<file path="src/rtl/elevator_sequencer_pkg.sv">
// elevator_sequencer_pkg: shared state/direction encodings and sizing for the elevator sequencer.
package elevator_sequencer_pkg;
  localparam int NFLOOR = 4;
  localparam int FW = 2;
  localparam int HOME_FLOOR = 0;
  localparam int IDLE_TIMEOUT = 40;
  typedef enum logic [1:0] {IDLE = 2'd0, RUN = 2'd1, ARRIVE = 2'd2, OPEN = 2'd3} state_e;
  // one-hot so dir_up/dir_dn come straight off the register bits
  typedef enum logic [1:0] {DIR_NONE = 2'b00, DIR_UP = 2'b01, DIR_DN = 2'b10} dir_e;
  function automatic logic [NFLOOR-1:0] floor_bit(input logic [FW-1:0] f);
    return NFLOOR'(1) << f;
  endfunction
endpackage

</file>
<file path="src/rtl/elevator_sequencer_call_latch.sv">
// elevator_sequencer_call_latch: pending-call register with set/clear/absorb and here/above/below flags.
module elevator_sequencer_call_latch
  import elevator_sequencer_pkg::*;
(
  input  logic              clk,
  input  logic              rst_n,
  input  logic [NFLOOR-1:0] call_i,
  input  logic [NFLOOR-1:0] set_i,
  input  logic [FW-1:0]     floor_i,
  input  logic              clr_i,
  input  logic              absorb_i,
  output logic [NFLOOR-1:0] pending_o,
  output logic              here_o,
  output logic              above_o,
  output logic              below_o
);
  logic [NFLOOR-1:0] pend_q, pend_d, here_m;
  assign here_m = floor_bit(floor_i);
  // new calls win over clears, except at the floor whose door is opening or open
  assign pend_d = (pend_q & ~(clr_i ? here_m : '0))
                | ((call_i | set_i) & ~((clr_i | absorb_i) ? here_m : '0));
  always_ff @(posedge clk or negedge rst_n) begin
    if (!rst_n) pend_q <= '0;
    else pend_q <= pend_d;
  end
  always_comb begin
    above_o = 1'b0;
    below_o = 1'b0;
    for (int i = 0; i < NFLOOR; i++) begin
      above_o = above_o | (pend_q[i] & (i > int'(floor_i)));
      below_o = below_o | (pend_q[i] & (i < int'(floor_i)));
    end
  end
  assign here_o = |(pend_q & here_m);
  assign pending_o = pend_q;
endmodule

</file>
<file path="src/rtl/elevator_sequencer.sv">
// elevator_sequencer: SCAN motion/door sequencer driving the run and door timers.
// Optional HOME_RETURN_EN: auto-call HOME_FLOOR after IDLE_TIMEOUT idle cycles away from it.
module elevator_sequencer
  import elevator_sequencer_pkg::*;
(
  input  logic              CP,
  input  logic              nCR,
  input  logic [NFLOOR-1:0] call_req,
  input  logic              endRun,
  input  logic              endOpen,
  output logic              StRun,
  output logic              StOpen,
  output logic [FW-1:0]     floor,
  output logic              dir_up,
  output logic              dir_dn,
  output logic [NFLOOR-1:0] pending
);
  state_e state_q;
  dir_e dir_q, fwd, rev;
  logic [FW-1:0] floor_q;
  logic run_q, open_q, here, above, below, ahead, behind, open_go;
  logic [NFLOOR-1:0] home_set;
  elevator_sequencer_call_latch u_latch (
    .clk(CP), .rst_n(nCR), .call_i(call_req), .set_i(home_set), .floor_i(floor_q),
    .clr_i(open_go), .absorb_i(state_q == OPEN), .pending_o(pending),
    .here_o(here), .above_o(above), .below_o(below)
  );
  // with no committed direction, "ahead" means up so an above/below tie goes up
  assign ahead = (dir_q == DIR_DN) ? below : above;
  assign behind = (dir_q == DIR_DN) ? above : below;
  assign fwd = (dir_q == DIR_DN) ? DIR_DN : DIR_UP;
  assign rev = (dir_q == DIR_DN) ? DIR_UP : DIR_DN;
  assign open_go = (state_q == IDLE || state_q == ARRIVE) && here;
  always_ff @(posedge CP or negedge nCR) begin
    if (!nCR) begin
      state_q <= IDLE;
      dir_q <= DIR_NONE;
      floor_q <= '0;
      run_q <= 1'b0;
      open_q <= 1'b0;
    end else begin
      case (state_q)
        IDLE, ARRIVE: begin
          if (here) begin
            state_q <= OPEN;
            open_q <= 1'b1;
          end else if (ahead) begin
            state_q <= RUN;
            run_q <= 1'b1;
            dir_q <= fwd;
          end else if (behind) begin
            state_q <= RUN;
            run_q <= 1'b1;
            dir_q <= rev;
          end else begin
            state_q <= IDLE;
            dir_q <= DIR_NONE;
          end
        end
        RUN: if (endRun) begin
          floor_q <= (dir_q == DIR_UP) ? floor_q + 1'b1 : floor_q - 1'b1;
          run_q <= 1'b0;
          state_q <= ARRIVE;
        end
        OPEN: if (endOpen) begin
          open_q <= 1'b0;
          state_q <= ARRIVE;
        end
      endcase
    end
  end
`ifdef HOME_RETURN_EN
  logic [7:0] idle_cnt_q;
  logic idle_run, home_hit;
  assign idle_run = state_q == IDLE && pending == '0 && floor_q != FW'(HOME_FLOOR);
  assign home_hit = idle_run && idle_cnt_q == 8'(IDLE_TIMEOUT - 1);
  assign home_set = home_hit ? floor_bit(FW'(HOME_FLOOR)) : '0;
  always_ff @(posedge CP or negedge nCR) begin
    if (!nCR) idle_cnt_q <= '0;
    else idle_cnt_q <= (idle_run && !home_hit) ? idle_cnt_q + 8'd1 : 8'd0;
  end
`else
  assign home_set = '0;
`endif
  assign StRun = run_q;
  assign StOpen = open_q;
  assign floor = floor_q;
  assign dir_up = dir_q[0];
  assign dir_dn = dir_q[1];
endmodule

</file>
<file path="config.mk">
export PLATFORM = asap7
export DESIGN_NAME = elevator_sequencer
export DESIGN_NICKNAME = d
export VERILOG_FILES = /design/src/rtl/elevator_sequencer_pkg.sv /design/src/rtl/elevator_sequencer_call_latch.sv /design/src/rtl/elevator_sequencer.sv
export SDC_FILE = /design/constraint.sdc
export NUM_CORES = 1
export LEC_CHECK = 0
export ABC_AREA = 0
export BUFFER_PORTS_ARGS = -buffer_cell BUFx4_ASAP7_75t_R
export CORE_MARGIN = 2
export CORE_UTILIZATION = 50
export CORNER = BC
export CTS_BUF_LIST = BUFx4_ASAP7_75t_R BUFx8_ASAP7_75t_R BUFx16f_ASAP7_75t_R
export CTS_CLUSTER_SIZE = 8
export DETAILED_ROUTE_END_ITERATION = 16
export MAX_ROUTING_LAYER = M5
export PLACE_DENSITY_LB_ADDON = 0.3
export SYNTH_ARGS = -nofsm -noshare
export SYNTH_HDL_FRONTEND = slang
export SYNTH_SLANG_ARGS = --single-unit
</file>
<file path="constraint.sdc">
# times in ps, capacitances in fF
create_clock -name CP -period 210 [get_ports CP]
set_input_delay 21 -clock CP [delete_from_list [all_inputs] [get_ports CP]]
set_output_delay 21 -clock CP [all_outputs]
set_load 0.5 [all_outputs]
</file>
==> impl_metrics.tcl, run 1 <==
set metrics [dict create \
    track_usage_pct 5.30 \
    worstPathArrival_ps 219 \
    clock_latency_ps 36 \
    hp-class "primary input to flip-flop" \
    path_clk_slew_ps 12 \
    crit_path_start "floor[1]" \
    synthCells 85 \
    synth_area_um2 11.2 \
    num_rows 16 \
    min_path_cells 2 \
    final_nets 128 \
    required_ps 233 \
    avgSynthCellArea_um2 0.132 \
    synth_warnings 1 \
    synth_cell_type_count 31 \
    highest_layer "M5" \
    wl_m2_um 87 \
    wl_m3_um 121 \
    grt_pass1_wl_um 398 \
    hold_start "call_req[3]" \
    rsz0062_at_grt "false" \
    gp_congestion 0.583 \
    cts-htree-levels 1 \
    firstDrtPassIters 2 \
    cts_hold_buf 2 \
    clock-sinks 12 \
    vias 895 \
    irDropWorstVdd_uv 13000 \
    slew_headroom_pct 82.6 \
    grt_pass1_vias 852 \
    area_growth_pct 31.3 \
    setup_viol 0 \
    dieArea_um2 76.4 \
    vias_per_cell 5.97 \
    reg2reg_depth 5 \
    ios 18 \
    ctsResizeCount 0 \
    dp_hpwl_um 197 \
    start_util_pct 56.0 \
    numCtsBuffers 3 \
    finClkSkew_ps 1.53 \
    grt_overflow 0 \
    ys_seq_elements 12 \
    end_kind "flip-flop" \
    crit_type "flip-flop to flip-flop" \
    r2r_start "floor[1]" \
    portBuffers 17 \
    power_uw 616 \
    synth-seq-area-share_pct 40.5 \
    p_per_area_nw_per_um2 41800 \
    start_kind "flip-flop" \
    outcome "completed" \
    min_period_ps 196 \
    cts_setup_buffers 0 \
    cts_tree "done" \
    cap_violations 0 \
    postRouteAntennaNets 0 \
    hold_viol 0 \
    fmax_ghz 5.11 \
    drc_errors 0 \
    wl_m4_um 24 \
    die-width_um 8.74 \
    n_antenna_cell 0 \
    root_buffer "BUFx4" \
    leakage_uw 0.00828 \
    drive_above_1_share_pct 39.8 \
    cts_buffer_depth 2 \
    core_um2 20.1 \
    drt_iter0_drc 18 \
    fin_setup_tns_ps 0 \
    tightestPinTransition_ps 55.7 \
    slew_viol_final 0 \
    die_h_um 8.74 \
    grt_max_degree 13 \
    finalWirelength_um 243 \
    worstPathMaxFanout 8 \
    post-route-period-util_pct 93.1 \
    wire_per_inst_um 1.62 \
]
## logic make-up (layout without fill, tap and decap cells)
family          after synthesis  in the layout  share of synthesized area, %
other cells                   1             12                         0.389
simple gates                 25             25                          21.3
buf+inv                      18             40                          9.60
xor+xnor                      2              2                          2.85
flops                        12             12                          40.5
compound gates               27             27                          25.4
## flip-flops by register name, summed over array words and instances (netlist names)
signal             flops
u_latch.pending_o      4
dir_q                  2
floor                  2
state_q                2
StOpen                 1
StRun                  1
## path summary, 6_finish.rpt
path / endpoint / slack [ps]
worst max-delay path: dir_q[1] / 14
worst min-delay path: u_latch.pending_o[3] / 5
worst max register to register: dir_q[1] / 14
worst min register to register: dir_q[0] / 50
max in group asynchronous: floor[1] / 186
min in group asynchronous: state_q[1] / 14
## cell usage after synthesis
cell	instances	area, µm²
BUFx4f	1	0.117
AND3x1	4	0.350
OA21x2	4	0.408
AO32x1	1	0.117
AND2x4	1	0.146
BUFx4	1	0.102
OR4x1	2	0.204
AOI211x1	1	0.175
AO33x2	1	0.146
AO21x1	13	1.14
OR5x1	1	0.117
TIEHIx1	1	0.0437
NOR2x1	2	0.175
AOI21x1	2	0.233
OA22x2	1	0.146
AO21x2	1	0.102
OR3x4	1	0.131
XNOR2x2	2	0.321
INVx1	12	0.525
DFFASRHQNx1	12	4.55
OR3x1	1	0.0875
OR2x2	1	0.0875
AO221x2	1	0.160
BUFx2	1	0.0729
NAND2x1	6	0.525
AND5x1	1	0.117
OA211x2	2	0.233
AND4x1	1	0.102
AND2x2	4	0.350
INVx2	2	0.117
BUFx6f	1	0.146
## through the flow
| step | setup slack [ps] | hold WS [ps] | util (%) | std cells | cell area [µm²] |
|---|---|---|---|---|---|
| 6_report | 14.4 | 5.06 | 73.5 | 150 | 14.8 |
| 5_1_grt | 10.2 | 4.42 | 73.5 | 150 | 14.8 |
| 4_1_cts | 16.3 | 5.15 | 73.5 | 150 | 14.8 |
| 3_5_place_dp | 17.5 | 30.8 | 71.3 | 145 | 14.3 |
| 2_1_floorplan | 36.2 | 4.10 | - | 96 | 11.7 |
| 3_3_place_gp | 18.9 | 30.5 | 71.3 | 145 | 14.3 |
## layer usage
metal	vias to the layer above	GRT usage, %
M1	346	-
M2	474	8.68
M3	61	8.03
M4	14	1.53
M5	0	1.55
M6	0	-
M7	-	-
## power by group
group          internal (µW)  switching [µW]  leakage, µW
logic                    202             158      0.00658
registers                145            49.7      0.00148
clock network           34.2            27.9     0.000228
total                    381             236      0.00828
## placed cells by master (no fill, tap or decap)
| cell type | count |
|---|---|
| AND4x1 | 1 |
| AOI21x1 | 2 |
| XNOR2x2 | 2 |
| AND3x1 | 4 |
| OA22x2 | 1 |
| INVx1 | 12 |
| OR3x4 | 1 |
| AND2x4 | 1 |
| AND5x1 | 1 |
| AO221x2 | 1 |
| AO21x1 | 13 |
| OR2x2 | 1 |
| OR3x1 | 1 |
| TIEHIx1 | 12 |
| BUFx3 | 4 |
| OR4x1 | 2 |
| DFFASRHQNx1 | 12 |
| NOR2x1 | 2 |
| OA21x2 | 4 |
| AOI211x1 | 1 |
| AO33x2 | 1 |
| INVx2 | 2 |
| AND2x2 | 4 |
| NAND2x1 | 6 |
| OA211x2 | 2 |
| AO21x2 | 1 |
| OR5x1 | 1 |
| BUFx2 | 2 |
| BUFx4 | 20 |
| AO32x1 | 1 |
## final cells by class
cell class | instances | area, µm²
Tie cell | 12 | 0.525
Fill cell | 122 | 5.31
Tap cell | 32 | 0.933
Clock buffer | 3 | 0.306
Timing Repair Buffer | 23 | 2.23
Multi-Input combinational cell | 54 | 5.57
Sequential cell | 12 | 4.55
Inverter | 14 | 0.642
## critical path, cell delays in order, from the launching register on
cell and delay [ps]:
DFFASRHQNx1 63, OR2x2 24, OA211x2 25, AO21x2 25
NAND2x1 18, AO221x2 26
No activity file was read; power rests on OpenSTA's default activity.
==> inputs of run 2 (changes only) <==
- ABC_AREA: 0 -> 1
- ABC_CLOCK_PERIOD_IN_PS: unset -> 210
- CORE_ASPECT_RATIO: unset -> 0.7
- SYNTH_HIERARCHICAL: unset -> 1
- SYNTH_MINIMUM_KEEP_SIZE: unset -> 0
==> run 2 against run 1 <==
Effect of this change: wire length is 0.82% lower; global-route usage is 0.30 points lower; combinational power is 29% higher; via count is 2.5% lower; cell area is 13% higher; critical path type unchanged; critical endpoint is now u_latch/pending_o[1].
==> impl_metrics.tcl, run 2 <==
set metrics [dict create \
    outcome "completed" \
    wire_per_inst_um 1.43 \
    n_antenna_cell 0 \
    leakage_uw 0.00996 \
    dieArea_um2 82.7 \
    clock-sinks 12 \
    rsz0062_at_grt "false" \
    reg2reg_depth 9 \
    ios 18 \
    final_nets 148 \
    worstPathArrival_ps 218 \
    ys_seq_elements 12 \
    postRouteAntennaNets 0 \
    synth-seq-area-share_pct 35.6 \
    pwr-share-seq_pct 24.5 \
    num_rows 15 \
    worstPathMaxFanout 7 \
    min_delay_worst_endpoint "u_latch/pending_o[1]" \
    portBuffers 17 \
    mostFrequentLayoutCell "BUFx4" \
    yosysTopAreaCell "DFFASRHQNx1" \
    cts-htree-levels 1 \
    vias_per_cell 5.20 \
    path_cells "INVx2, NAND2x2, NOR2x1, NOR2x1, NAND2x1, AND2x6, NOR2x1, NOR2x1, OAI21x1" \
    drc_errors 0 \
    tightestPinTransition_ps 49.5 \
    setup_viol 0 \
    start_kind "flip-flop" \
    synthCells 99 \
    synth_common_cells "NOR2x1 (16), INVx1 (13), OAI21x1 (13), DFFASRHQNx1 (12), NAND2x1 (10)" \
    p_per_area_nw_per_um2 41600 \
    min_path_cells 3 \
    p_switching_uw 309 \
    crit_type "flip-flop to flip-flop" \
    r2r_slack_ps 14 \
    hp-class "primary input to flip-flop" \
    ys_top_cells_by_area "DFFASRHQNx1 (36%), OAI21x1 (12%), NOR2x1 (11%), NAND2x1 (6.8%), INVx1 (4.4%)" \
    hold_start "call_req[1]" \
    grt_pass1_vias 842 \
    drt_iter0_drc 6 \
    crit_slowest_cell "DFFASRHQNx1" \
    use_m3_pct 6.83 \
    synth_cell_type_count 25 \
    use_m4_pct 1.82 \
    fmax_ghz 5.10 \
    switching_share_pct 44.5 \
    irDropWorstVdd_uv 7160 \
    firstDrtPassIters 3 \
    root_buffer "BUFx4" \
    grt_overflow 0 \
    critPathMaxStageDelay_ps 47 \
    synth.most_common_cell "NOR2x1" \
    dp_hpwl_um 203 \
    p_int_uw 385 \
    end_kind "flip-flop" \
    grt_max_degree 13 \
    mostFrequentLayoutCells "BUFx4 (20), NOR2x1 (16), OAI21x1 (13)" \
    fin_util_pct 69.3 \
    die_h_um 8.23 \
    drive_above_1_share_pct 35.5 \
    fin_setup_tns_ps 0 \
    slew_headroom_pct 84.5 \
    min_period_ps 196 \
    gp_congestion 0.529 \
    die-width_um 10.0 \
    synth-async-reset-ratio_pct 100 \
    synthFlopType "DFFASRHQNx1" \
    crit_path_start "floor[1]" \
    post-route-period-util_pct 93.5 \
    path_clk_slew_ps 12 \
    finClkSkew_ps 1.13 \
    synth_area_um2 12.8 \
    clock_latency_ps 36 \
    clkPwrFrac_pct 8.8 \
    combPwrFrac_pct 66.7 \
    core_um2 24.1 \
    area_growth_pct 30.4 \
    r2r_start "floor[1]" \
    crit_top_cell "NOR2x1" \
    use_m2_pct 8.34 \
    synth_top_area_share_pct 35.6 \
    cts_buffer_depth 2 \
    numCtsBuffers 3 \
    largest_register_ffs 4 \
    required_ps 232 \
    grt_pass1_wl_um 390 \
    grt-busiest-layer "M2" \
    avgSynthCellArea_um2 0.129 \
    synth_warnings 33 \
    track_usage_pct 5.00 \
    start_util_pct 53.2 \
    cts_tree "done" \
    cap_violations 0 \
    hold_viol 0 \
    vias 873 \
    r2r-end "u_latch/pending_o[1]" \
    finalWirelength_um 241 \
    slew_viol_final 0 \
]
## run 2: cell types whose count changed in the layout (fill, tap and decap cells not counted), sizes merged, moves of 3 or more
cell and change:
XOR2 +3, NOR3 +3, NAND2 +6, INV +5, NOR2 +16, AND3 -3, TIELO +4, OAI21 +13
AO21 -10
## run 2: how the worst max path moves through the flow
stage                           end  slack (ps)  cells after the start
6_report       u_latch/pending_o[1]          14                      9
5_1_grt        u_latch/pending_o[1]           8                      9
4_1_cts        u_latch/pending_o[1]         0.2                      9
3_5_place_dp   u_latch/pending_o[1]           2                      9
3_3_place_gp   u_latch/pending_o[1]           6                      9
2_1_floorplan  u_latch/pending_o[1]           9                     10
## run 2: critical path: cells and delay by family (launching register included)
family                 cells  cell delay (ps)
AO/OA/AOI/OAI              1               10
buffers and inverters      1               20
flip-flops                 1               47
AND/OR/NAND/NOR            7              104
## run 2: metal layers
layer	routed length (µm)	vias to the layer above
M4	21	10
M1	-	360
M3	106	39
M5	16	0
M2	96	464
M7	0	-
M6	0	0
## run 2: layout make-up
type / instances / area, µm²
clock buffer: 3 / 0.306
fill: 141 / 7.38
inverter: 19 / 0.991
multi-input combinational: 63 / 6.85
sequential: 12 / 4.55
tap: 30 / 0.875
tie: 16 / 0.700
timing repair buffer: 25 / 2.41
## run 2: kinds of logic (layout without fill, tap and decap cells)
family | count (synthesis) | in the layout | synth area share (%)
buf+inv | 21 | 47 | 9.81
xor+xnor | 3 | 3 | 3.88
simple gates | 40 | 40 | 32.6
flops | 12 | 12 | 35.6
other cells | 3 | 16 | 1.03
compound gates | 20 | 20 | 17.1
## run 2: through the flow
stage / cell area (µm²) / total power [µW] / hold WS [ps] / setup slack [ps] / cells
CTS: 16.7 / 698 / 3.24 / 0.225 / 168
floorplan: 13.4 / 534 / 4.10 / 8.53 / 112
global route: 16.7 / 720 / 2.55 / 8.10 / 168
finish: 16.7 / 694 / 3.61 / 13.7 / 168
detailed placement: 16.2 / 635 / 30.3 / 2.07 / 163
global placement: 16.2 / 629 / 30.6 / 5.80 / 163
## run 2: what timing repair did
action,in CTS,in global routing
endpoints found under the hold margin,12,0
resized for setup,0,2
setup endpoints to repair,0,4
hold buffers,2,0
setup buffers,0,0
## run 2: power groups by stage
stage / Sequential, µW / Combinational, µW / Clock [µW]
final: 170 / 463 / 61.2
after floorplan: 170 / 364 / 0
after detailed placement: 171 / 464 / 0
after CTS: 169 / 467 / 62.6
after global placement: 170 / 459 / 0
after global routing: 172 / 483 / 65.4
==> inputs of run 3 (changes only) <==
- HOLD_SLACK_MARGIN: unset -> 15.0
==> run 3 against run 2 <==
Effect of this change: flip-flop and latch count did not move; final cell count rose by 4.2%; critical endpoint unchanged; global-route usage rose by 0.13 points; largest cell class unchanged; combinational power rose by 0.9%; highest routed layer unchanged.
==> impl_metrics.tcl, run 3 (same netlist as run 2, synthesis figures left out) <==
set metrics [dict create \
    die-width_um 10.0 \
    cts_setup_buffers 0 \
    irDropWorstVdd_uv 7950 \
    start_util_pct 53.2 \
    grt_max_degree 13 \
    p_int_uw 387 \
    core_um2 24.1 \
    numCtsBuffers 3 \
    rsz0062_at_grt "false" \
    min_period_ps 196 \
    finalWirelength_um 245 \
    worst_slack_ps 13.5 \
    placed_area_um2 16.2 \
    pwr-share-seq_pct 24.3 \
    gp_congestion 0.529 \
    cts_buffer_depth 2 \
    slew_viol_final 0 \
    p_switching_uw 311 \
    fmax_ghz 5.09 \
    wire_per_inst_um 1.40 \
    worstPathArrival_ps 219 \
    hold_viol 0 \
    leakage_uw 0.0103 \
    p_per_area_nw_per_um2 40600 \
    n_antenna_cell 0 \
    end_kind "flip-flop" \
    setup_viol 0 \
    clock_latency_ps 36 \
    final_nets 155 \
    firstDrtPassIters 2 \
    drive_above_1_share_pct 38.6 \
    finClkSkew_ps 1.38 \
    dieArea_um2 82.7 \
    drc_errors 0 \
    portBuffers 17 \
    cts-htree-levels 1 \
    grt_pass1_vias 868 \
    crit_slowest_cell "DFFASRHQNx1" \
    root_buffer "BUFx4" \
    drt_iter0_drc 8 \
    vias_per_cell 5.22 \
    die_h_um 8.23 \
    post-route-period-util_pct 93.5 \
    postRouteAntennaNets 0 \
    mostFrequentLayoutCells "BUFx4 (20), NOR2x1 (16), OAI21x1 (13)" \
    track_usage_pct 5.13 \
    critPathMaxStageDelay_ps 47 \
    num_rows 15 \
    outcome "completed" \
    path_clk_slew_ps 12 \
    largest_register_ffs 4 \
    combPwrFrac_pct 66.8 \
    pre_cts_slack_ps 2.07 \
    tightestPinTransition_ps 49.5 \
    path_cells "INVx2, NAND2x2, NOR2x1, NOR2x1, NAND2x1, AND2x6, NOR2x1, NOR2x1, OAI21x1" \
    area_growth_pct 34.4 \
    start_kind "flip-flop" \
    slew_headroom_pct 84.5 \
    cts_tree "done" \
    switching_share_pct 44.6 \
    clkPwrFrac_pct 8.8 \
    cap_violations 0 \
    crit_top_cell "NOR2x1" \
    required_ps 232 \
    dp_hpwl_um 203 \
    grt_pass1_wl_um 403 \
    r2r_slack_ps 14 \
    clock-sinks 12 \
    design_area_um2 17.2 \
    vias 913 \
    hp-class "primary input to flip-flop" \
    grt_overflow 0 \
    ios 18 \
    crit_type "flip-flop to flip-flop" \
    fin_setup_tns_ps 0 \
    mostFrequentLayoutCell "BUFx4" \
    worstPathMaxFanout 7 \
]
==> run 3: area by class of cell <==
type                    instances  area [µm²]
clock buffers                   3       0.306
repair buffers                 32        2.92
flip-flops and latches         12        4.55
multi-input cells              63        6.85
fillers                       133        6.87
tie cells                      16       0.700
inverters                      19       0.991
well taps                      30       0.875
==> run 3: power by group through the flow <==
| stage | Combinational [µW] | Clock (µW) | Sequential (µW) |
|---|---|---|---|
| after global placement | 459 | 0 | 170 |
| after detailed placement | 464 | 0 | 171 |
| after floorplan | 364 | 0 | 170 |
| after global routing | 487 | 65.4 | 172 |
| after CTS | 470 | 62.6 | 169 |
| final | 467 | 61.7 | 170 |
==> run 3: what timing repair did <==
action / CTS / global route
endpoints found under the setup margin: 0 / 4
gates resized for setup: 0 / 2
hold buffers: 9 / 0
endpoints found under the hold margin: 20 / 0
==> run 3: critical path: cells and delay by family, from the launching register on <==
family                 cells  cell delay (ps)
and+or+nand+nor            7              104
DFF                        1               47
buffers and inverters      1               20
AOI/OAI and AO/OA          1               10
==> run 3: final timing paths <==
path	start	to	depth (start not counted)
setup / recovery	floor[1]	u_latch/pending_o[1]	9
hold / removal	call_req[2]	u_latch/pending_o[2]	4
setup reg to reg	floor[1]	u_latch/pending_o[1]	9
hold reg to reg	StOpen	StOpen	2
max in group asynchronous	nCR	state_q[1]	4
min in group asynchronous	nCR	u_latch/pending_o[3]	4
==> run 3: metrics by stage <==
| step | hold WS (ps) | cells | utilization (%) | total power, µW |
|---|---|---|---|---|
| finish | 15.2 | 175 | 71.5 | 698 |
| global route | 15.1 | 175 | 71.5 | 724 |
| CTS | 15.3 | 175 | 71.3 | 701 |
| detailed placement | 30.3 | 163 | 67.3 | 635 |
| global placement | 30.6 | 163 | 67.3 | 629 |
| floorplan | 4.10 | 112 | - | 534 |
==> run 3: routing by layer <==
| layer | GRT usage (%) | wire length [µm] | vias up |
|---|---|---|---|
| M5 | 2.19 | 19 | 0 |
| M1 | - | - | 374 |
| M7 | - | 0 | - |
| M4 | 1.73 | 20 | 10 |
| M3 | 6.87 | 106 | 43 |
| M2 | 8.65 | 99 | 486 |
| M6 | - | 0 | 0 |
